Note: the PDK is modified. The flow below ran on IHP SG13G2 with a modified .lib file, in which the cells' delays, pin capacitances and power were randomly rescaled. The results are therefore not those of the original IHP SG13G2. The other PDK files (.lef, .gds, wire RC) are unchanged.

<file path="config.mk">
export PLATFORM = ihp-sg13g2
export DESIGN_NAME = ula_ctrl
export DESIGN_NICKNAME = d
export VERILOG_FILES = /design/src/rtl/ula_pkg.sv /design/src/rtl/ula_cmd_fifo.sv /design/src/rtl/ula_ctrl.sv
export SDC_FILE = /design/constraint.sdc
export NUM_CORES = 1
export LEC_CHECK = 0
export BUFFER_PORTS_ARGS = -buffer_cell sg13g2_buf_2
export CORE_AREA = 25 25 168 171
export DETAILED_ROUTE_END_ITERATION = 6
export DIE_AREA = 0 0 193 196
export LIB_FILES = /design/modified/sg13g2_stdcell_typ_1p20V_25C.lib
export PLACE_DENSITY = 0.52
export SYNTH_ARGS = -nofsm -noshare
export SYNTH_HDL_FRONTEND = slang
export SYNTH_HIERARCHICAL = 1
export SYNTH_SLANG_ARGS = --single-unit
</file>
<file path="constraint.sdc">
create_clock -name clk -period 1.4 [get_ports clk]
set_clock_uncertainty 0.1 [all_clocks]
set_input_delay 0.07 -clock clk [delete_from_list [all_inputs] [get_ports clk]]
set_output_delay 0.07 -clock clk [all_outputs]
set_load 0.05 [all_outputs]
</file>
<file path="src/rtl/ula_pkg.sv">
// Shared types for the 4-bit ULA and its command-side controller:
// select codes, FSM states, the command word layout and the ULA function.
package ula_pkg;

   localparam int ULA_W     = 4;
   localparam int ULA_SEL_W = 3;

   typedef enum logic [ULA_SEL_W-1:0] {
      SEL_PASS_A = 3'b000,
      SEL_NOT_A  = 3'b001,
      SEL_PASS_B = 3'b010,
      SEL_NOT_B  = 3'b011,
      SEL_AND    = 3'b100,
      SEL_NAND_A = 3'b101,
      SEL_AND_NB = 3'b110,
      SEL_NOR    = 3'b111
   } sel_e;

   typedef enum logic [1:0] {
      ST_IDLE   = 2'd0,
      ST_EXEC   = 2'd1,
      ST_RESULT = 2'd2
   } state_e;

   typedef struct packed {
      logic                 load;
      logic [ULA_SEL_W-1:0] sel;
      logic [ULA_W-1:0]     b;
      logic                 last;
   } cmd_t;

   function automatic logic [ULA_W-1:0] ula_eval(
      input logic [ULA_W-1:0]     a,
      input logic [ULA_W-1:0]     b,
      input logic [ULA_SEL_W-1:0] sel
   );
      logic [ULA_W-1:0] y;
      y = '0;
      unique case (sel)
         SEL_PASS_A: y = a;
         SEL_NOT_A:  y = ~a;
         SEL_PASS_B: y = b;
         SEL_NOT_B:  y = ~b;
         SEL_AND:    y = a & b;
         SEL_NAND_A: y = ~a & b;
         SEL_AND_NB: y = a & ~b;
         SEL_NOR:    y = ~(a | b);
         default:    y = '0;
      endcase
      return y;
   endfunction

endpackage

</file>
<file path="src/rtl/ula_cmd_fifo.sv">
// Synchronous command FIFO, registered storage, no write-to-read bypass.
// Pushes when full and pops when empty are ignored.
module ula_cmd_fifo #(
   parameter int DW    = 8,
   parameter int DEPTH = 4
) (
   input  logic          clk,
   input  logic          rst,
   input  logic          push_i,
   input  logic [DW-1:0] data_i,
   input  logic          pop_i,
   output logic [DW-1:0] data_o,
   output logic          full_o,
   output logic          empty_o
);

   localparam int AW = $clog2(DEPTH);
   localparam int CW = AW + 1;

   logic [DW-1:0] mem_q [DEPTH];
   logic [AW-1:0] wr_q, rd_q;
   logic [CW-1:0] count_q;
   logic          do_push, do_pop;

   assign full_o  = (count_q == CW'(DEPTH));
   assign empty_o = (count_q == '0);
   assign do_push = push_i && !full_o;
   assign do_pop  = pop_i && !empty_o;
   assign data_o  = mem_q[rd_q];

   always_ff @(posedge clk) begin
      if (do_push) begin
         mem_q[wr_q] <= data_i;
      end
   end

   // Power-of-two depth lets the pointers wrap naturally.
   always_ff @(posedge clk) begin
      if (rst) begin
         wr_q    <= '0;
         rd_q    <= '0;
         count_q <= '0;
      end else begin
         if (do_push) wr_q <= wr_q + AW'(1);
         if (do_pop)  rd_q <= rd_q + AW'(1);
         count_q <= count_q + CW'(do_push) - CW'(do_pop);
      end
   end

endmodule

</file>
<file path="src/rtl/ula_ctrl.sv">
// Command-side driver for the 4-bit ULA: command FIFO, accumulator, result port.
// Define ULA_CTRL_ZFLAG_EN to add the res_zero output.
module ula_ctrl
   import ula_pkg::*;
#(
   parameter int W     = ULA_W,
   parameter int SEL_W = ULA_SEL_W,
   parameter int DEPTH = 4
) (
   input  logic             clk,
   input  logic             rst,
   input  logic             cmd_valid,
   output logic             cmd_ready,
   input  logic             cmd_load,
   input  logic [SEL_W-1:0] cmd_sel,
   input  logic [W-1:0]     cmd_b,
   input  logic             cmd_last,
   output logic [W-1:0]     op_a,
   output logic [W-1:0]     op_b,
   output logic [SEL_W-1:0] sel_ULA,
   input  logic [W-1:0]     ula_out,
   output logic             res_valid,
   input  logic             res_ready,
   output logic [W-1:0]     res_data
`ifdef ULA_CTRL_ZFLAG_EN
   ,
   output logic             res_zero
`endif
);

   localparam int CMD_W = $bits(cmd_t);

   cmd_t             push_cmd, head;
   logic [CMD_W-1:0] fifo_dout;
   logic             full, empty, pop;

   state_e           state_q;
   logic [W-1:0]     acc_q, op_a_q, op_b_q, res_data_q;
   logic [SEL_W-1:0] sel_q;
   logic             res_valid_q, last_q;
`ifdef ULA_CTRL_ZFLAG_EN
   logic             zero_q;
`endif

   assign push_cmd  = '{load: cmd_load, sel: cmd_sel, b: cmd_b, last: cmd_last};
   assign head      = cmd_t'(fifo_dout);
   assign cmd_ready = !full;
   assign pop       = (state_q == ST_IDLE) && !empty;

   ula_cmd_fifo #(
      .DW    (CMD_W),
      .DEPTH (DEPTH)
   ) u_fifo (
      .clk     (clk),
      .rst     (rst),
      .push_i  (cmd_valid),
      .data_i  (push_cmd),
      .pop_i   (pop),
      .data_o  (fifo_dout),
      .full_o  (full),
      .empty_o (empty)
   );

   always_ff @(posedge clk) begin
      if (rst) begin
         state_q     <= ST_IDLE;
         acc_q       <= '0;
         op_a_q      <= '0;
         op_b_q      <= '0;
         sel_q       <= '0;
         last_q      <= 1'b0;
         res_valid_q <= 1'b0;
         res_data_q  <= '0;
`ifdef ULA_CTRL_ZFLAG_EN
         zero_q      <= 1'b0;
`endif
      end else begin
         unique case (state_q)
            ST_IDLE: begin
               if (pop) begin
                  if (head.load) begin
                     acc_q <= head.b;
                     if (head.last) begin
                        res_data_q  <= head.b;
                        res_valid_q <= 1'b1;
`ifdef ULA_CTRL_ZFLAG_EN
                        zero_q      <= (head.b == '0);
`endif
                        state_q     <= ST_RESULT;
                     end
                  end else begin
                     op_a_q  <= acc_q;
                     op_b_q  <= head.b;
                     sel_q   <= head.sel;
                     last_q  <= head.last;
                     state_q <= ST_EXEC;
                  end
               end
            end
            // ULA output settles from the registered operands in one cycle.
            ST_EXEC: begin
               acc_q <= ula_out;
               if (last_q) begin
                  res_data_q  <= ula_out;
                  res_valid_q <= 1'b1;
`ifdef ULA_CTRL_ZFLAG_EN
                  zero_q      <= (ula_out == '0);
`endif
                  state_q     <= ST_RESULT;
               end else begin
                  state_q <= ST_IDLE;
               end
            end
            ST_RESULT: begin
               if (res_ready) begin
                  res_valid_q <= 1'b0;
                  state_q     <= ST_IDLE;
               end
            end
            default: state_q <= ST_IDLE;
         endcase
      end
   end

   assign op_a      = op_a_q;
   assign op_b      = op_b_q;
   assign sel_ULA   = sel_q;
   assign res_valid = res_valid_q;
   assign res_data  = res_data_q;
`ifdef ULA_CTRL_ZFLAG_EN
   assign res_zero  = zero_q;
`endif

endmodule

</file>
<file path="ihp-sg13g2_excerpts/config.mk">
# Excerpt of ihp-sg13g2/config.mk
# The design's config.mk overrides what is set with ?=.
export DONT_USE_CELLS += \
sg13g2_lgcp_1 \
sg13g2_sighold \
sg13g2_slgcp_1 \
sg13g2_dfrbp_2
export CORE_MARGIN ?= 17.5
export PLACE_DENSITY ?= 0.65
export MIN_ROUTING_LAYER    ?= Metal2
export MAX_ROUTING_LAYER    ?= Metal5
</file>
<file path="ihp-sg13g2_excerpts/tech.lef">
# Excerpt of ihp-sg13g2/lef/sg13g2_tech.lef
LAYER Metal2
  TYPE ROUTING ;
  DIRECTION VERTICAL ;
  PITCH 0.48 ;
  WIDTH 0.20 ;
END Metal2
LAYER Metal3
  TYPE ROUTING ;
  DIRECTION HORIZONTAL ;
  PITCH 0.42 ;
  WIDTH 0.20 ;
END Metal3
LAYER Metal4
  TYPE ROUTING ;
  DIRECTION VERTICAL ;
  PITCH 0.48 ;
  WIDTH 0.20 ;
END Metal4
LAYER Metal5
  TYPE ROUTING ;
  DIRECTION HORIZONTAL ;
  PITCH 0.42 ;
  WIDTH 0.20 ;
END Metal5
# Excerpt of ihp-sg13g2/lef/sg13g2_stdcell.lef
SITE CoreSite
  CLASS CORE ;
  SIZE 0.48 BY 3.78 ;
END CoreSite
</file>
<file path="ihp-sg13g2_excerpts/setRC.tcl">
# Excerpt of ihp-sg13g2/setRC.tcl
# kohm/um and pF/um, for estimates until the routed wires are extracted.
set_layer_rc -layer Metal2 -resistance 2.53519E-03 -capacitance 1.69121E-04
set_layer_rc -layer Metal3 -resistance 1.54329E-03 -capacitance 1.82832E-04
set_layer_rc -layer Metal4 -resistance 6.31424E-04 -capacitance 1.66454E-04
set_layer_rc -layer Metal5 -resistance 6.84051E-04 -capacitance 8.57431E-05
set_wire_rc -signal -resistance 2.07259E-03 -capacitance 1.73072E-04
set_wire_rc -clock -resistance 2.48603E-03 -capacitance 1.44812E-04
</file>
<file path="ihp-sg13g2_excerpts/modified/cells.lib">
/* modified .lib: these are not the original PDK's values */
/* An excerpt, not the whole library; the values are the modified ones that the flow read. Cells:
   for some kinds of gate, the type with the most instances after synthesis of the first run. It
   also covers part of the worst setup path after layout of the first run. Some of that path's arcs
   have their delay table, with only the index points near the path's slews and loads. Further
   tables are examples, with their first few index points only. Other cells, attributes and tables
   are omitted. */
/* /design/modified/sg13g2_stdcell_typ_1p20V_25C.lib (modified) */
library (sg13g2_stdcell_typ_1p20V_25C) {
  delay_model : table_lookup;
  capacitive_load_unit (1,pf);
  leakage_power_unit : "1pW";
  time_unit : "1ns";
  voltage_unit : "1V";
  nom_voltage : 1.2;
  power_lut_template (POWER_7x7ds1) {
    variable_1 : input_transition_time;
    variable_2 : total_output_net_capacitance;
  }
  lu_table_template (TIMING_DELAY_7x7ds1) {
    variable_1 : input_net_transition;
    variable_2 : total_output_net_capacitance;
  }
  power_lut_template (passive_POWER_7x1ds1) {
    variable_1 : input_transition_time;
  }
  cell (sg13g2_a21oi_1) {
    area : 9.072;
    cell_leakage_power : 127.069;
    pin (Y) {
      direction : "output";
      function : "!((A1*A2)+B1)";
      max_capacitance : 0.3;
      timing () {
        related_pin : "A1";
        timing_sense : negative_unate;
        timing_type : combinational;
        cell_rise (TIMING_DELAY_7x7ds1) {
          index_1 ("0.0186, 0.0966");
          index_2 ("0.001, 0.0234");
          values ( \
            "0.0370591, 0.141175", \
            "0.0573918, 0.166818" \
          );
        }
      }
    }
    pin (A1) {
      direction : "input";
      capacitance : 0.00355643;
    }
    pin (A2) {
      direction : "input";
      capacitance : 0.0035984;
    }
    pin (B1) {
      direction : "input";
      capacitance : 0.00339638;
    }
  }
  cell (sg13g2_and2_1) {
    area : 9.072;
    cell_leakage_power : 161.004;
    pin (X) {
      direction : "output";
      function : "(A*B)";
      max_capacitance : 0.3;
      timing () {
        related_pin : "A";
        timing_sense : positive_unate;
        timing_type : combinational;
        cell_rise (TIMING_DELAY_7x7ds1) {
          index_1 ("0.0186, 0.0966, 0.174");
          index_2 ("0.001, 0.0234, 0.039");
          values ( \
            "0.0636456, 0.129679, 0.171634", \
            "0.0945477, 0.161515, 0.203397", \
            "0.114827, 0.182587, 0.224686" \
          );
        }
      }
    }
    pin (A) {
      direction : "input";
      capacitance : 0.00241543;
    }
    pin (B) {
      direction : "input";
      capacitance : 0.00240931;
    }
  }
  cell (sg13g2_buf_1) {
    area : 7.2576;
    cell_leakage_power : 183.126;
    pin (X) {
      direction : "output";
      function : "A";
      max_capacitance : 0.3;
      timing () {
        related_pin : "A";
        timing_sense : positive_unate;
        timing_type : combinational;
        cell_rise (TIMING_DELAY_7x7ds1) {
          index_1 ("0.0186, 0.0966, 0.174, 0.3294");
          index_2 ("0.039, 0.0648");
          values ( \
            "0.111224, 0.161573", \
            "0.135012, 0.185283", \
            "0.15004, 0.200395", \
            "0.17233, 0.222458" \
          );
        }
      }
    }
    pin (A) {
      direction : "input";
      capacitance : 0.00239919;
    }
  }
  cell (sg13g2_dfrbpq_1) {
    area : 48.9888;
    cell_leakage_power : 781.089;
    pin (Q) {
      direction : "output";
      function : "IQ";
      max_capacitance : 0.3;
      timing () {
        related_pin : "CLK";
        timing_sense : non_unate;
        timing_type : rising_edge;
        cell_rise (TIMING_DELAY_7x7ds1) {
          index_1 ("0.0186, 0.0966, 0.174");
          index_2 ("0.0234, 0.039, 0.0648, 0.108");
          values ( \
            "0.152874, 0.182762, 0.232352, 0.314836", \
            "0.179194, 0.209162, 0.258506, 0.341044", \
            "0.196822, 0.226783, 0.276119, 0.358632" \
          );
        }
      }
    }
    pin (CLK) {
      direction : "input";
      capacitance : 0.00360058;
      internal_power () {
        rise_power (passive_POWER_7x1ds1) {
          index_1 ("0.0186, 0.0966, 0.174");
          values ( \
            "0.0110468, 0.0106605, 0.0106869" \
          );
        }
      }
    }
    pin (D) {
      direction : "input";
      capacitance : 0.00184551;
    }
    pin (RESET_B) {
      direction : "input";
      capacitance : 0.00661266;
    }
    ff (IQ,IQN) {
      clear : "RESET_B'";
      clocked_on : "CLK";
      next_state : "D";
    }
  }
  cell (sg13g2_inv_1) {
    area : 5.4432;
    cell_leakage_power : 137.347;
    pin (Y) {
      direction : "output";
      function : "!(A)";
      max_capacitance : 0.3;
      timing () {
        related_pin : "A";
        timing_sense : negative_unate;
        timing_type : combinational;
        cell_rise (TIMING_DELAY_7x7ds1) {
          index_1 ("0.0186, 0.0966, 0.174");
          index_2 ("0.001, 0.0234");
          values ( \
            "0.0143953, 0.0594278", \
            "0.0278834, 0.0891653", \
            "0.0346215, 0.112721" \
          );
        }
      }
    }
    pin (A) {
      direction : "input";
      capacitance : 0.00312552;
    }
  }
  cell (sg13g2_mux2_1) {
    area : 18.144;
    cell_leakage_power : 450.8;
    pin (X) {
      direction : "output";
      function : "(!S*A0)+(S*A1)";
      max_capacitance : 0.3;
      timing () {
        related_pin : "A1";
        timing_sense : positive_unate;
        timing_type : combinational;
        cell_rise (TIMING_DELAY_7x7ds1) {
          index_1 ("0.0186, 0.0966, 0.174, 0.3294");
          index_2 ("0.001, 0.0234");
          values ( \
            "0.0562227, 0.111858", \
            "0.0812288, 0.138108", \
            "0.0979952, 0.156794", \
            "0.121712, 0.184634" \
          );
        }
      }
      internal_power () {
        related_pin : "S";
        rise_power (POWER_7x7ds1) {
          index_1 ("0.0186, 0.0966, 0.174");
          index_2 ("0.001, 0.0234, 0.039");
          values ( \
            "0.0112552, 0.0117271, 0.0117612", \
            "0.0111419, 0.0115899, 0.0116624", \
            "0.0111032, 0.0114635, 0.0115398" \
          );
        }
      }
    }
    pin (A0) {
      direction : "input";
      capacitance : 0.00342008;
    }
    pin (A1) {
      direction : "input";
      capacitance : 0.00354807;
    }
    pin (S) {
      direction : "input";
      capacitance : 0.00621188;
    }
  }
  cell (sg13g2_nand2_1) {
    area : 7.2576;
    cell_leakage_power : 89.3702;
    pin (Y) {
      direction : "output";
      function : "!(A*B)";
      max_capacitance : 0.3;
      timing () {
        related_pin : "A";
        timing_sense : negative_unate;
        timing_type : combinational;
        cell_rise (TIMING_DELAY_7x7ds1) {
          index_1 ("0.0186, 0.0966");
          index_2 ("0.001, 0.0234, 0.039");
          values ( \
            "0.0172657, 0.0660138, 0.098873", \
            "0.0332163, 0.0984299, 0.132461" \
          );
        }
      }
      internal_power () {
        related_pin : "B";
        rise_power (POWER_7x7ds1) {
          index_1 ("0.0186, 0.0966");
          index_2 ("0.001, 0.0234");
          values ( \
            "0.00247441, 0.00266157", \
            "0.0022809, 0.00248889" \
          );
        }
      }
    }
    pin (A) {
      direction : "input";
      capacitance : 0.00378057;
    }
    pin (B) {
      direction : "input";
      capacitance : 0.00390134;
    }
  }
  cell (sg13g2_nor2_1) {
    area : 7.2576;
    pin (Y) {
      direction : "output";
      function : "!(A+B)";
      max_capacitance : 0.3;
      timing () {
        related_pin : "B";
        timing_sense : negative_unate;
        timing_type : combinational;
        cell_fall (TIMING_DELAY_7x7ds1) {
          index_1 ("0.0186, 0.0966");
          index_2 ("0.001, 0.0234, 0.039");
          values ( \
            "0.0184285, 0.0619421, 0.0908972", \
            "0.0362851, 0.100616, 0.13204" \
          );
        }
      }
    }
    pin (A) {
      direction : "input";
      capacitance : 0.00416573;
    }
    pin (B) {
      direction : "input";
      capacitance : 0.00399911;
    }
  }
  cell (sg13g2_nor3_1) {
    area : 9.072;
    cell_leakage_power : 140.724;
    pin (Y) {
      direction : "output";
      function : "!(A+B+C)";
      max_capacitance : 0.3;
    }
    pin (A) {
      direction : "input";
      capacitance : 0.00412504;
    }
    pin (B) {
      direction : "input";
      capacitance : 0.0041405;
    }
    pin (C) {
      direction : "input";
      capacitance : 0.0039713;
    }
  }
  cell (sg13g2_o21ai_1) {
    area : 9.072;
    cell_leakage_power : 168.431;
    pin (Y) {
      direction : "output";
      function : "!((A1+A2)*B1)";
      max_capacitance : 0.3;
      timing () {
        related_pin : "A1";
        timing_sense : negative_unate;
        timing_type : combinational;
        cell_rise (TIMING_DELAY_7x7ds1) {
          index_1 ("0.0186, 0.0966");
          index_2 ("0.001, 0.0234, 0.039");
          values ( \
            "0.0374312, 0.125231, 0.185351", \
            "0.053395, 0.143378, 0.203656" \
          );
        }
      }
    }
    pin (A1) {
      direction : "input";
      capacitance : 0.00407958;
    }
    pin (A2) {
      direction : "input";
      capacitance : 0.00404213;
    }
    pin (B1) {
      direction : "input";
      capacitance : 0.00388365;
    }
  }
  cell (sg13g2_or2_2) {
    area : 10.8864;
    cell_leakage_power : 279.078;
    pin (X) {
      direction : "output";
      function : "(A+B)";
      max_capacitance : 0.6;
    }
    pin (A) {
      direction : "input";
      capacitance : 0.00235785;
    }
    pin (B) {
      direction : "input";
      capacitance : 0.00219228;
    }
  }
  cell (sg13g2_or3_2) {
    area : 14.5152;
    pin (X) {
      direction : "output";
      function : "(A+B+C)";
      max_capacitance : 0.6;
      timing () {
        related_pin : "B";
        timing_sense : positive_unate;
        timing_type : combinational;
        cell_fall (TIMING_DELAY_7x7ds1) {
          index_1 ("0.0186, 0.0966");
          index_2 ("0.001, 0.0468, 0.078");
          values ( \
            "0.124934, 0.194961, 0.226241", \
            "0.147032, 0.217311, 0.248973" \
          );
        }
      }
    }
    pin (A) {
      direction : "input";
      capacitance : 0.00248226;
    }
    pin (B) {
      direction : "input";
      capacitance : 0.00242068;
    }
    pin (C) {
      direction : "input";
      capacitance : 0.00230084;
    }
  }
  cell (sg13g2_tiehi) {
    area : 7.2576;
    cell_leakage_power : 108.584;
    pin (L_HI) {
      direction : "output";
      function : "1";
    }
  }
  cell (sg13g2_xnor2_1) {
    area : 14.5152;
    cell_leakage_power : 282.412;
    pin (Y) {
      direction : "output";
      function : "!(A^B)";
      max_capacitance : 0.3;
      timing () {
        related_pin : "A";
        timing_sense : non_unate;
        timing_type : combinational;
        cell_rise (TIMING_DELAY_7x7ds1) {
          index_1 ("0.0186, 0.0966, 0.174");
          index_2 ("0.001, 0.0234");
          values ( \
            "0.0511323, 0.17523", \
            "0.0770215, 0.205468", \
            "0.0931044, 0.231585" \
          );
        }
      }
    }
    pin (A) {
      direction : "input";
      capacitance : 0.00579044;
    }
    pin (B) {
      direction : "input";
      capacitance : 0.00524096;
    }
  }
}
</file>
The following results are with the modified .lib, not the original.
Cells and area after synthesis of the first run, for the excerpt's cell types.
Cells by type: dfrbpq_1 (number 68, total area 3331.2 µm²); mux2_1 (number 45, total area 816.5 µm²); nand2_1 (number 23, total area 166.9 µm²); a21oi_1 (number 15, total area 136.1 µm²); nor3_1 (number 12, total area 108.9 µm²); nor2_1 (number 12, total area 87.1 µm²); inv_1 (number 8, total area 43.5 µm²); buf_1 (number 6, total area 43.5 µm²); o21ai_1 (number 5, total area 45.4 µm²); xnor2_1 (number 2, total area 29.0 µm²); or2_2 (number 2, total area 21.8 µm²); and2_1 (number 2, total area 18.1 µm²); tiehi (number 2, total area 14.5 µm²); or3_2 (number 1, total area 14.5 µm²); other types (21) (number 72, total area 1104.9 µm²); all cells (number 275, total area 5982.0 µm²).

Cell delays on the worst setup path of the routed design of the first run. Loads are pin plus wire capacitance. Wire resistance can move a delay away from a plain table lookup.

Path type: flip-flop to flip-flop. Launch clock arrival: 0.2002 ns.

Arcs: dfrbpq_1 (arc CLK->Q, edges rise->rise, wire delay to the input 0.0000 ns, slew at the input 0.0180 ns, load capacitance 0.0404 pF, cell delay 0.1847 ns); nor3_1 (arc A->Y, edges rise->fall, wire delay to the input 0.0006 ns, slew at the input 0.1164 ns, load capacitance 0.0126 pF, cell delay 0.0846 ns); nor3_2 (arc C->Y, edges fall->rise, wire delay to the input 0.0002 ns, slew at the input 0.0575 ns, load capacitance 0.0131 pF, cell delay 0.0953 ns); buf_1 (arc A->X, edges rise->rise, wire delay to the input 0.0001 ns, slew at the input 0.0987 ns, load capacitance 0.0436 pF, cell delay 0.1437 ns); mux2_1 (arc A1->X, edges rise->rise, wire delay to the input 0.0009 ns, slew at the input 0.1277 ns, load capacitance 0.0059 pF, cell delay 0.1004 ns); nor2_1 (arc B->Y, edges rise->fall, wire delay to the input 0.0001 ns, slew at the input 0.0344 ns, load capacitance 0.0028 pF, cell delay 0.0259 ns); or3_2 (arc B->X, edges fall->fall, wire delay to the input 0.0000 ns, slew at the input 0.0286 ns, load capacitance 0.0055 pF, cell delay 0.1346 ns); a21oi_1 (arc A1->Y, edges fall->rise, wire delay to the input 0.0000 ns, slew at the input 0.0342 ns, load capacitance 0.0048 pF, cell delay 0.0592 ns); dlygate4sd3_1 (arc A->X, edges rise->rise, wire delay to the input 0.0000 ns, slew at the input 0.0534 ns, load capacitance 0.0058 pF, cell delay 0.2659 ns).

Data arrival time: 1.2964 ns. Required time: 1.4197 ns. Path slack: 0.1233 ns.

The following results are with the modified .lib, not the original.
==> results.sh, run 1 <==
export IMPL_status="complete, but fails checks"
export IMPL_violations="fanout limit"
export IMPL_syn_area_per_cell_um2=21.8
export IMPL_grt_max_degree=17
export IMPL_drc=0
export IMPL_finalSetupViolCount=0
export IMPL_ant_nets=0
export IMPL_yosysWarnings=4
export IMPL_synth_area_mm2=0.00598
export IMPL_gr_total_overflow=0
export IMPL_fanout_violations=1
export IMPL_vdd_drop_max_v=0.00902
export IMPL_num_antenna_cells=0
export IMPL_period_needed_ps=1280
export IMPL_seq_area_frac_synth_pct=55.7
export IMPL_synth_seq_cells=68
export IMPL_period_share_pct=91.2
export IMPL_power_share_clock_pct=44.1
export IMPL_maxCapViolations=0
export IMPL_cpPeakStageDelay_ps=270
export IMPL_p_leak_nw=1540
export IMPL_dpl_hpwl_um=7700
export IMPL_dieArea_mm2=0.0378
export IMPL_clock_sinks=68
export IMPL_worstSetupStartpointType="flop"
export IMPL_initial_core_util_pct=29.2
export IMPL_syn2layout_area_growth_pct=32.7
export IMPL_grt_pass1_wl_um=16100
export IMPL_path_class="flop to flop"
export IMPL_maxSlewHeadroom_pct=87.7
export IMPL_tns_ps=0
export IMPL_io_buffers=33
export IMPL_cp_slowest_cell="dlygate4sd3_1"
export IMPL_globalplace_congestion=0.510
export IMPL_fin_nets=434
export IMPL_combPwrFrac_pct=12.2
export IMPL_htreeDepth=4
export IMPL_max_slew_worst_pin_slew_ps=309
export IMPL_grt_pass1_vias=2492
export IMPL_clock_path_buffers=2
export IMPL_worstPathRequired_ps=1420
export IMPL_drt_pass1_iterations=4
export IMPL_vias_per_cell=5.26
export IMPL_route_detailed_wl_per_inst_um=24.1
export IMPL_fp_dieW_um=193
export IMPL_swShare_pct=17.9
export IMPL_hold_path_class="primary input to flop"
export IMPL_slew_viol_final=0
export IMPL_seqPwrFrac_pct=43.7
export IMPL_ys_types=35
export IMPL_rsz0062_at_grt="false"
export IMPL_path_clk_slew_ps=20
export IMPL_core_area_mm2=0.0205
export IMPL_end_kind="flop"
export IMPL_p_sw_mw=1.35
export IMPL_antenna_found_initial=0
export IMPL_vias=2247
export IMPL_wirelength_um=10300
export IMPL_hold_violations=0
export IMPL_crit_chain="nor3_1 -> nor3_2 -> buf_1 -> mux2_1 -> nor2_1 -> or3_2 -> a21oi_1 -> dlygate4sd3_1"
export IMPL_initialDrtViolationCount=64
export IMPL_crit_fanout=8
export IMPL_syn_inst=275
export IMPL_die_h_um=196
export IMPL_ys_flop_type="dfrbpq_1"
export IMPL_num_io_pins=34
export IMPL_internal_power_mw=6.20
export IMPL_numCtsBuffers=17
export IMPL_taps=0
export IMPL_fmax_mhz=783
export IMPL_place_area_mm2=0.00676
export IMPL_grtUsageTotal_pct=3.90
export IMPL_drive_above_1_share_pct=21.5
export IMPL_critPathArrivalTime_ps=1300
export IMPL_tritoncts="done"
export IMPL_clk_latency_ps=200
export IMPL_fin_area_mm2=0.00794
export IMPL_num_rows=38
export IMPL_cts_root_buf="buf_8"
export IMPL_power_density_mw_per_mm2=951
## state kept, by name (all words and copies together) (netlist names), named ones only
name,cells
acc_q,4
u_fifo/rd_q,2
res_data,4
res_valid,1
u_fifo/wr_q,2
op_a,4
u_fifo/mem_q,36
u_fifo/count_q,3
sel_ULA,3
last_q,1
state_q,2
op_b,4
## stage by stage
step	hold WS [ps]	utilization [%]	total power, mW	instances	worst slack (ps)
after floorplan	14.1	-	4.02	341	275
after global placement	85.8	33.0	4.21	382	295
after detailed placement	83.1	33.0	4.22	382	275
after CTS	51.2	38.8	7.62	427	147
after global routing	62.6	38.8	7.81	427	61.2
final	58.4	38.8	7.55	427	123
## layer usage
layer	global-route usage, %	part of all wire (%)	vias to the layer above	wire, um
Metal1	-	-	1243	-
Metal2	9.16	53	999	5470
Metal3	6.66	47	5	4810
Metal4	0	0.11	0	11
Metal5	0	0	-	0
## path summary, 6_finish.rpt
check                                  startpoint                end  slack (ps)  cells after the start
worst max register to register  u_fifo/count_q[2]  u_fifo/count_q[0]         120                      8
worst min register to register           acc_q[0]            op_a[0]         110                      2
worst min-delay path                    cmd_valid  u_fifo/count_q[1]          60                      4
worst max-delay path            u_fifo/count_q[2]  u_fifo/count_q[0]         120                      8
## cells in the final DEF, fill, tap and decap left out, drive strengths merged
cell,synthesis,layout
buf,15,85
dfrbpq,68,68
tiehi,2,68
mux2,45,45
nand2,33,33
a21oi,26,26
dlygate4sd3,0,16
nor3,14,14
nor2,12,12
nand2b,10,10
mux4,9,9
nor2b,9,9
inv,8,8
o21ai,5,5
and2,3,3
a22oi,2,2
nor4,2,2
or2,2,2
xnor2,2,2
or3,2,2
a21o,1,1
nand3,1,1
a221oi,1,1
nand3b,1,1
xor2,1,1
and3,1,1
## layout make-up
type                    instances  area (um^2)
inverters                       8         43.5
repair buffers                 72          735
tie cells                      68          494
multi-input cells             182         2410
flip-flops and latches         68         3330
fillers                      1259        12500
clock buffers                  29          924
## power by group through the flow
stage | logic, mW | registers [mW] | clock network (mW)
6_report | 0.923 | 3.30 | 3.33
5_1_grt | 1.01 | 3.34 | 3.47
4_1_cts | 0.933 | 3.31 | 3.38
3_5_place_dp | 0.893 | 3.32 | 0
3_3_place_gp | 0.884 | 3.32 | 0
2_1_floorplan | 0.696 | 3.32 | 0
## logic make-up (layout without fill, tap and decap cells)
family	count (synthesis)	in the layout	share of synthesized area (%)
simple gates	90	90	13.7
flops	68	68	55.7
mux	54	54	19.4
compound gates	35	35	6.52
buf+inv	23	109	3.73
xor+xnor	3	3	0.728
other cells	2	68	0.243
## worst max-delay path, delay by kind of cell, from the launching register on
| family | cells | cell delay [ps] |
|---|---|---|
| AOI/OAI and AO/OA | 1 | 60 |
| buffers and inverters | 2 | 410 |
| DFF | 1 | 180 |
| muxes | 1 | 100 |
| and+or+nand+nor | 4 | 340 |
## cells in the mapped netlist (6+ instances only)
cell | count | area share, %
a21oi_1 | 15 | 2.3
a21oi_2 | 11 | 2.7
buf_1 | 6 | 0.73
dfrbpq_1 | 68 | 56
inv_1 | 8 | 0.73
mux2_1 | 45 | 14
mux4_1 | 9 | 5.7
nand2_1 | 23 | 2.8
nand2_2 | 10 | 1.8
nand2b_1 | 9 | 1.4
nor2_1 | 12 | 1.5
nor2b_1 | 8 | 1.2
nor3_1 | 12 | 1.8
## what timing repair did
item,in CTS,in global routing
setup buffers,0,0
resized for setup,0,0
endpoints found under the hold margin,44,0
hold buffers,16,0
(Power assumes the default switching activity.)
==> run 2: changes to the inputs <==
- CORE_AREA: 25 25 168 171 -> 25 25 209 139
- DIE_AREA: 0 0 193 196 -> 0 0 234 164
The following results are with the modified .lib, not the original.
==> results.sh, run 2 (synthesis gave the netlist of run 1 again) <==
export IMPL_slew_viol_final=0
export IMPL_fanout_violations=1
export IMPL_grt_pass1_vias=2573
export IMPL_grt_max_degree=17
export IMPL_path_clk_slew_ps=20
export IMPL_num_rows=29
export IMPL_hold_path_class="primary input to flop"
export IMPL_htreeDepth=4
export IMPL_wirelength_um=10700
export IMPL_taps=0
export IMPL_multiInputGateArea_mm2=0.00241
export IMPL_end_kind="flop"
export IMPL_critPathArrivalTime_ps=1280
export IMPL_fp_dieW_um=234
export IMPL_clk_latency_ps=200
export IMPL_drt_pass1_iterations=4
export IMPL_tritoncts="done"
export IMPL_maxSlewHeadroom_pct=90.0
export IMPL_whs_ps=16.6
export IMPL_num_io_pins=34
export IMPL_status="complete, but fails checks"
export IMPL_cts_post_setup_buffers_inserted=0
export IMPL_cp_slowest_cell="dlygate4sd3_1"
export IMPL_io_buffers=33
export IMPL_num_antenna_cells=0
export IMPL_initial_core_util_pct=29.8
export IMPL_cpPeakStageDelay_ps=260
export IMPL_tns_ps=0
export IMPL_period_needed_ps=1260
export IMPL_grtUsageTotal_pct=4.00
export IMPL_gr_total_overflow=0
export IMPL_fmax_mhz=795
export IMPL_violations="fanout limit"
export IMPL_drc=0
export IMPL_path_class="flop to flop"
export IMPL_max_slew_worst_pin_slew_ps=250
export IMPL_n_fill_cell=1235
export IMPL_vdd_drop_max_v=0.0102
export IMPL_rsz0062_at_grt="false"
export IMPL_vias_per_cell=5.37
export IMPL_worstSetupStartpointType="flop"
export IMPL_dp_cells=380
export IMPL_fin_nets=431
export IMPL_regArea_mm2=0.00333
export IMPL_globalplace_congestion=0.489
export IMPL_ant_nets=0
export IMPL_hold_violations=0
export IMPL_dieArea_mm2=0.0384
export IMPL_top_register="u_fifo/mem_q"
export IMPL_maxCapViolations=0
export IMPL_clock_path_buffers=2
export IMPL_initialDrtViolationCount=112
export IMPL_largest_reg_flops=36
export IMPL_worst_r2r_cell_count=8
export IMPL_cp_depth=8
export IMPL_cts_root_buf="buf_8"
export IMPL_p_leak_nw=1490
export IMPL_worstPathRequired_ps=1420
export IMPL_crit_fanout=7
export IMPL_numCtsBuffers=17
export IMPL_grt_pass1_wl_um=16900
export IMPL_die_h_um=164
export IMPL_dpl_hpwl_um=8240
export IMPL_period_share_pct=89.9
export IMPL_clock_sinks=68
export IMPL_hold_path_depth=4
export IMPL_finalSetupViolCount=0
export IMPL_power_density_mw_per_mm2=957
export IMPL_antenna_found_initial=0
export IMPL_reg2reg_slack_ps=140
export IMPL_vias=2277
export IMPL_cpLargestDelayFamily="simple AND/OR/NAND/NOR gates"
export IMPL_syn2layout_area_growth_pct=32.4
export IMPL_mostFrequentLayoutCells="dfrbpq_1 (68), tiehi (68), mux2_1 (45)"
export IMPL_crit_buf_inv=2
export IMPL_stdcell_count=424
export IMPL_drive_above_1_share_pct=21.7
export IMPL_post_route_util_pct=39.4
export IMPL_route_detailed_wl_per_inst_um=25.3
export IMPL_core_area_mm2=0.0201
export IMPL_crit_chain="nor3_1 -> nor3_2 -> buf_1 -> mux2_1 -> nor2_1 -> or3_2 -> a21oi_1 -> dlygate4sd3_1"
run 2: layout make-up:
class	count	area share, %
multi-input cells	182	30.5
tie cells	68	6.23
inverters	8	0.550
clock buffers	29	11.7
repair buffers	69	9.01
flip-flops and latches	68	42.1
run 2: worst min-delay path, delay by kind of cell:
| kind | cells | cell delay [ps] |
|---|---|---|
| AOI/OAI and AO/OA | 1 | 50 |
| and+or+nand+nor | 1 | 30 |
| muxes | 1 | 80 |
| buffers and inverters | 1 | 50 |
run 2: stage by stage:
| stage | power (mW) | instance area [um^2] | worst slack, ps |
|---|---|---|---|
| finish | 7.58 | 7920 | 142 |
| global route | 7.82 | 7920 | 69.8 |
| CTS | 7.63 | 7920 | 148 |
| detailed placement | 4.24 | 6750 | 253 |
| global placement | 4.23 | 6750 | 298 |
| floorplan | 4.02 | 6460 | 275 |
run 2: path summary, 6_finish.rpt:
| path | startpoint | to |
|---|---|---|
| hold / removal | ula_out[2] | acc_q[2] |
| setup reg to reg | u_fifo/count_q[2] | u_fifo/count_q[0] |
| setup / recovery | u_fifo/count_q[2] | u_fifo/count_q[0] |
| hold reg to reg | acc_q[0] | op_a[0] |
run 2: layer usage:
metal | vias up | wire length, um | global-route usage, %
Metal5 | - | 0 | 0
Metal4 | 0 | 88 | 0
Metal3 | 10 | 5550 | 7.54
Metal2 | 1026 | 5070 | 8.52
Metal1 | 1241 | - | -
run 2: power breakdown:
part	total [mW]	switching (mW)	internal, mW
sequential	3.32	0.170	3.15
combinational	0.936	0.408	0.529
clock	3.33	0.803	2.52
total	7.58	1.38	6.20
run 2: timing repair:
action	in CTS	in global routing
resized for setup	0	0
setup endpoints to repair	0	0
hold endpoints to repair	45	0
hold buffers	15	0
==> run 3: changes to the inputs <==
- PLACE_DENSITY: 0.52 -> 0.54
- clock period: 1.4 -> 1.15 ns (I/O delays scaled with it)
The following results are with the modified .lib, not the original.
==> results.sh, run 3 (synthesis gave the netlist of run 1 again) <==
export IMPL_taps=0
export IMPL_crit_buf_inv=1
export IMPL_worstHoldStart="acc_q[1]"
export IMPL_cp_slowest_cell="mux4_1"
export IMPL_critPathArrivalTime_ps=1070
export IMPL_cpPeakStageDelay_ps=260
export IMPL_regArea_mm2=0.00333
export IMPL_syn2layout_area_growth_pct=33.2
export IMPL_path_clk_slew_ps=20
export IMPL_core_area_mm2=0.0201
export IMPL_clock_sinks=68
export IMPL_antenna_found_initial=0
export IMPL_initial_core_util_pct=29.8
export IMPL_dpl_hpwl_um=7990
export IMPL_grtUsageTotal_pct=3.90
export IMPL_violations="fanout limit"
export IMPL_mostFrequentLayoutCells="dfrbpq_1 (68), tiehi (68), mux2_1 (45)"
export IMPL_top_register="u_fifo/mem_q"
export IMPL_maxCapViolations=0
export IMPL_worstSetupStartpointType="flop"
export IMPL_slew_viol_final=0
export IMPL_num_antenna_cells=0
export IMPL_fmax_mhz=955
export IMPL_maxSlewHeadroom_pct=90.2
export IMPL_finalSetupViolCount=0
export IMPL_power_density_mw_per_mm2=1160
export IMPL_grt_pass1_vias=2488
export IMPL_tns_ps=0
export IMPL_cts_root_buf="buf_8"
export IMPL_timing_critical_path_mode_cell="nor3_1"
export IMPL_dieArea_mm2=0.0384
export IMPL_dp_cells=383
export IMPL_r2r_end="res_data[3]"
export IMPL_drt_pass1_iterations=4
export IMPL_multiInputGateArea_mm2=0.00241
export IMPL_cts_resized=0
export IMPL_min_to="op_a[1]"
export IMPL_period_needed_ps=1050
export IMPL_clk_latency_ps=200
export IMPL_initialDrtViolationCount=115
export IMPL_gr_total_overflow=0
export IMPL_die_h_um=164
export IMPL_drc=0
export IMPL_max_slew_worst_pin_slew_ps=245
export IMPL_metal3_length_um=5470
export IMPL_end_kind="flop"
export IMPL_n_fill_cell=1239
export IMPL_worst_r2r_cell_count=5
export IMPL_grt_pass1_wl_um=16400
export IMPL_grt_max_degree=17
export IMPL_num_rows=29
export IMPL_period_share_pct=91.1
export IMPL_crit_fanout=4
export IMPL_largest_reg_flops=36
export IMPL_fanout_violations=1
export IMPL_hold_path_class="flop to flop"
export IMPL_io_buffers=33
export IMPL_crit_chain="buf_1 -> mux4_1 -> mux2_1 -> nor3_1 -> nor3_1"
export IMPL_ant_nets=0
export IMPL_rsz0062_at_grt="false"
export IMPL_hold_violations=0
export IMPL_cpLargestDelayFamily="multiplexers"
export IMPL_wirelength_um=10500
export IMPL_globalplace_congestion=0.494
export IMPL_numCtsBuffers=17
export IMPL_vias_per_cell=5.12
export IMPL_path_class="flop to flop"
export IMPL_fin_nets=435
export IMPL_clock_path_buffers=2
export IMPL_route_detailed_wl_per_inst_um=24.5
export IMPL_reg2reg_slack_ps=100
export IMPL_hold_path_depth=2
export IMPL_htreeDepth=4
export IMPL_num_io_pins=34
export IMPL_drive_above_1_share_pct=22.0
export IMPL_fp_dieW_um=234
export IMPL_vias=2191
export IMPL_status="complete, but fails checks"
export IMPL_wl_metal2_um=4990
export IMPL_worstPathRequired_ps=1170
export IMPL_p_leak_nw=1480
export IMPL_vdd_drop_max_v=0.0231
export IMPL_tritoncts="done"
export IMPL_stdcell_count=428
export IMPL_routed_wl_metal4_um=1
export IMPL_whs_ps=107
## run 3: stage by stage
stage / utilization, % / cell area [um^2] / worst slack, ps / power [mW]
after floorplan: - / 6460 / 25.1 / 4.89
after CTS: 39.6 / 7970 / 95.1 / 9.30
after global routing: 39.6 / 7970 / 40.4 / 9.54
after global placement: 33.7 / 6780 / 100 / 5.16
final: 39.6 / 7970 / 102 / 9.24
after detailed placement: 33.7 / 6780 / 98.3 / 5.16
## run 3: worst max-delay path by stage
stage	start	cells past startpoint	end
after floorplan	flop	6	res_data[0]
after global placement	flop	5	res_data[3]
after detailed placement	flop	5	res_data[3]
after CTS	u_fifo/count_q[2]	5	u_fifo/mem_q[3][5]
after global routing	u_fifo/count_q[2]	5	u_fifo/mem_q[3][5]
final	flop	5	res_data[3]
## run 3: what timing repair did
| action | CTS | global route |
|---|---|---|
| hold endpoints to repair | 51 | 0 |
| setup buffers | 0 | 0 |
| hold buffers | 16 | 0 |
## run 3: worst min-delay path, stage by stage, from the launching register on
cell,delay (ps)
dfrbpq_1,130
nand2_2,30
a21oi_2,30
## run 3: where the power goes
part | internal (mW) | switching (mW) | total, mW
registers | 3.83 | 0.211 | 4.04
clock network | 3.07 | 0.991 | 4.06
logic | 0.648 | 0.486 | 1.13
total | 7.55 | 1.69 | 9.24
## run 3: cell type report
| class | instances | share of cell area, % |
|---|---|---|
| inverters | 8 | 0.547 |
| tie cells | 68 | 6.20 |
| multi-input cells | 182 | 30.3 |
| flip-flops and latches | 68 | 41.8 |
| clock buffers | 29 | 11.6 |
| repair buffers | 73 | 9.54 |
## run 3: layer usage
layer | share of wire, % | up-vias | global-route usage, %
Metal1 | - | 1248 | -
Metal2 | 48 | 941 | 8.41
Metal3 | 52 | 2 | 7.29
Metal4 | 0.0096 | 0 | 0
Metal5 | 0 | - | 0
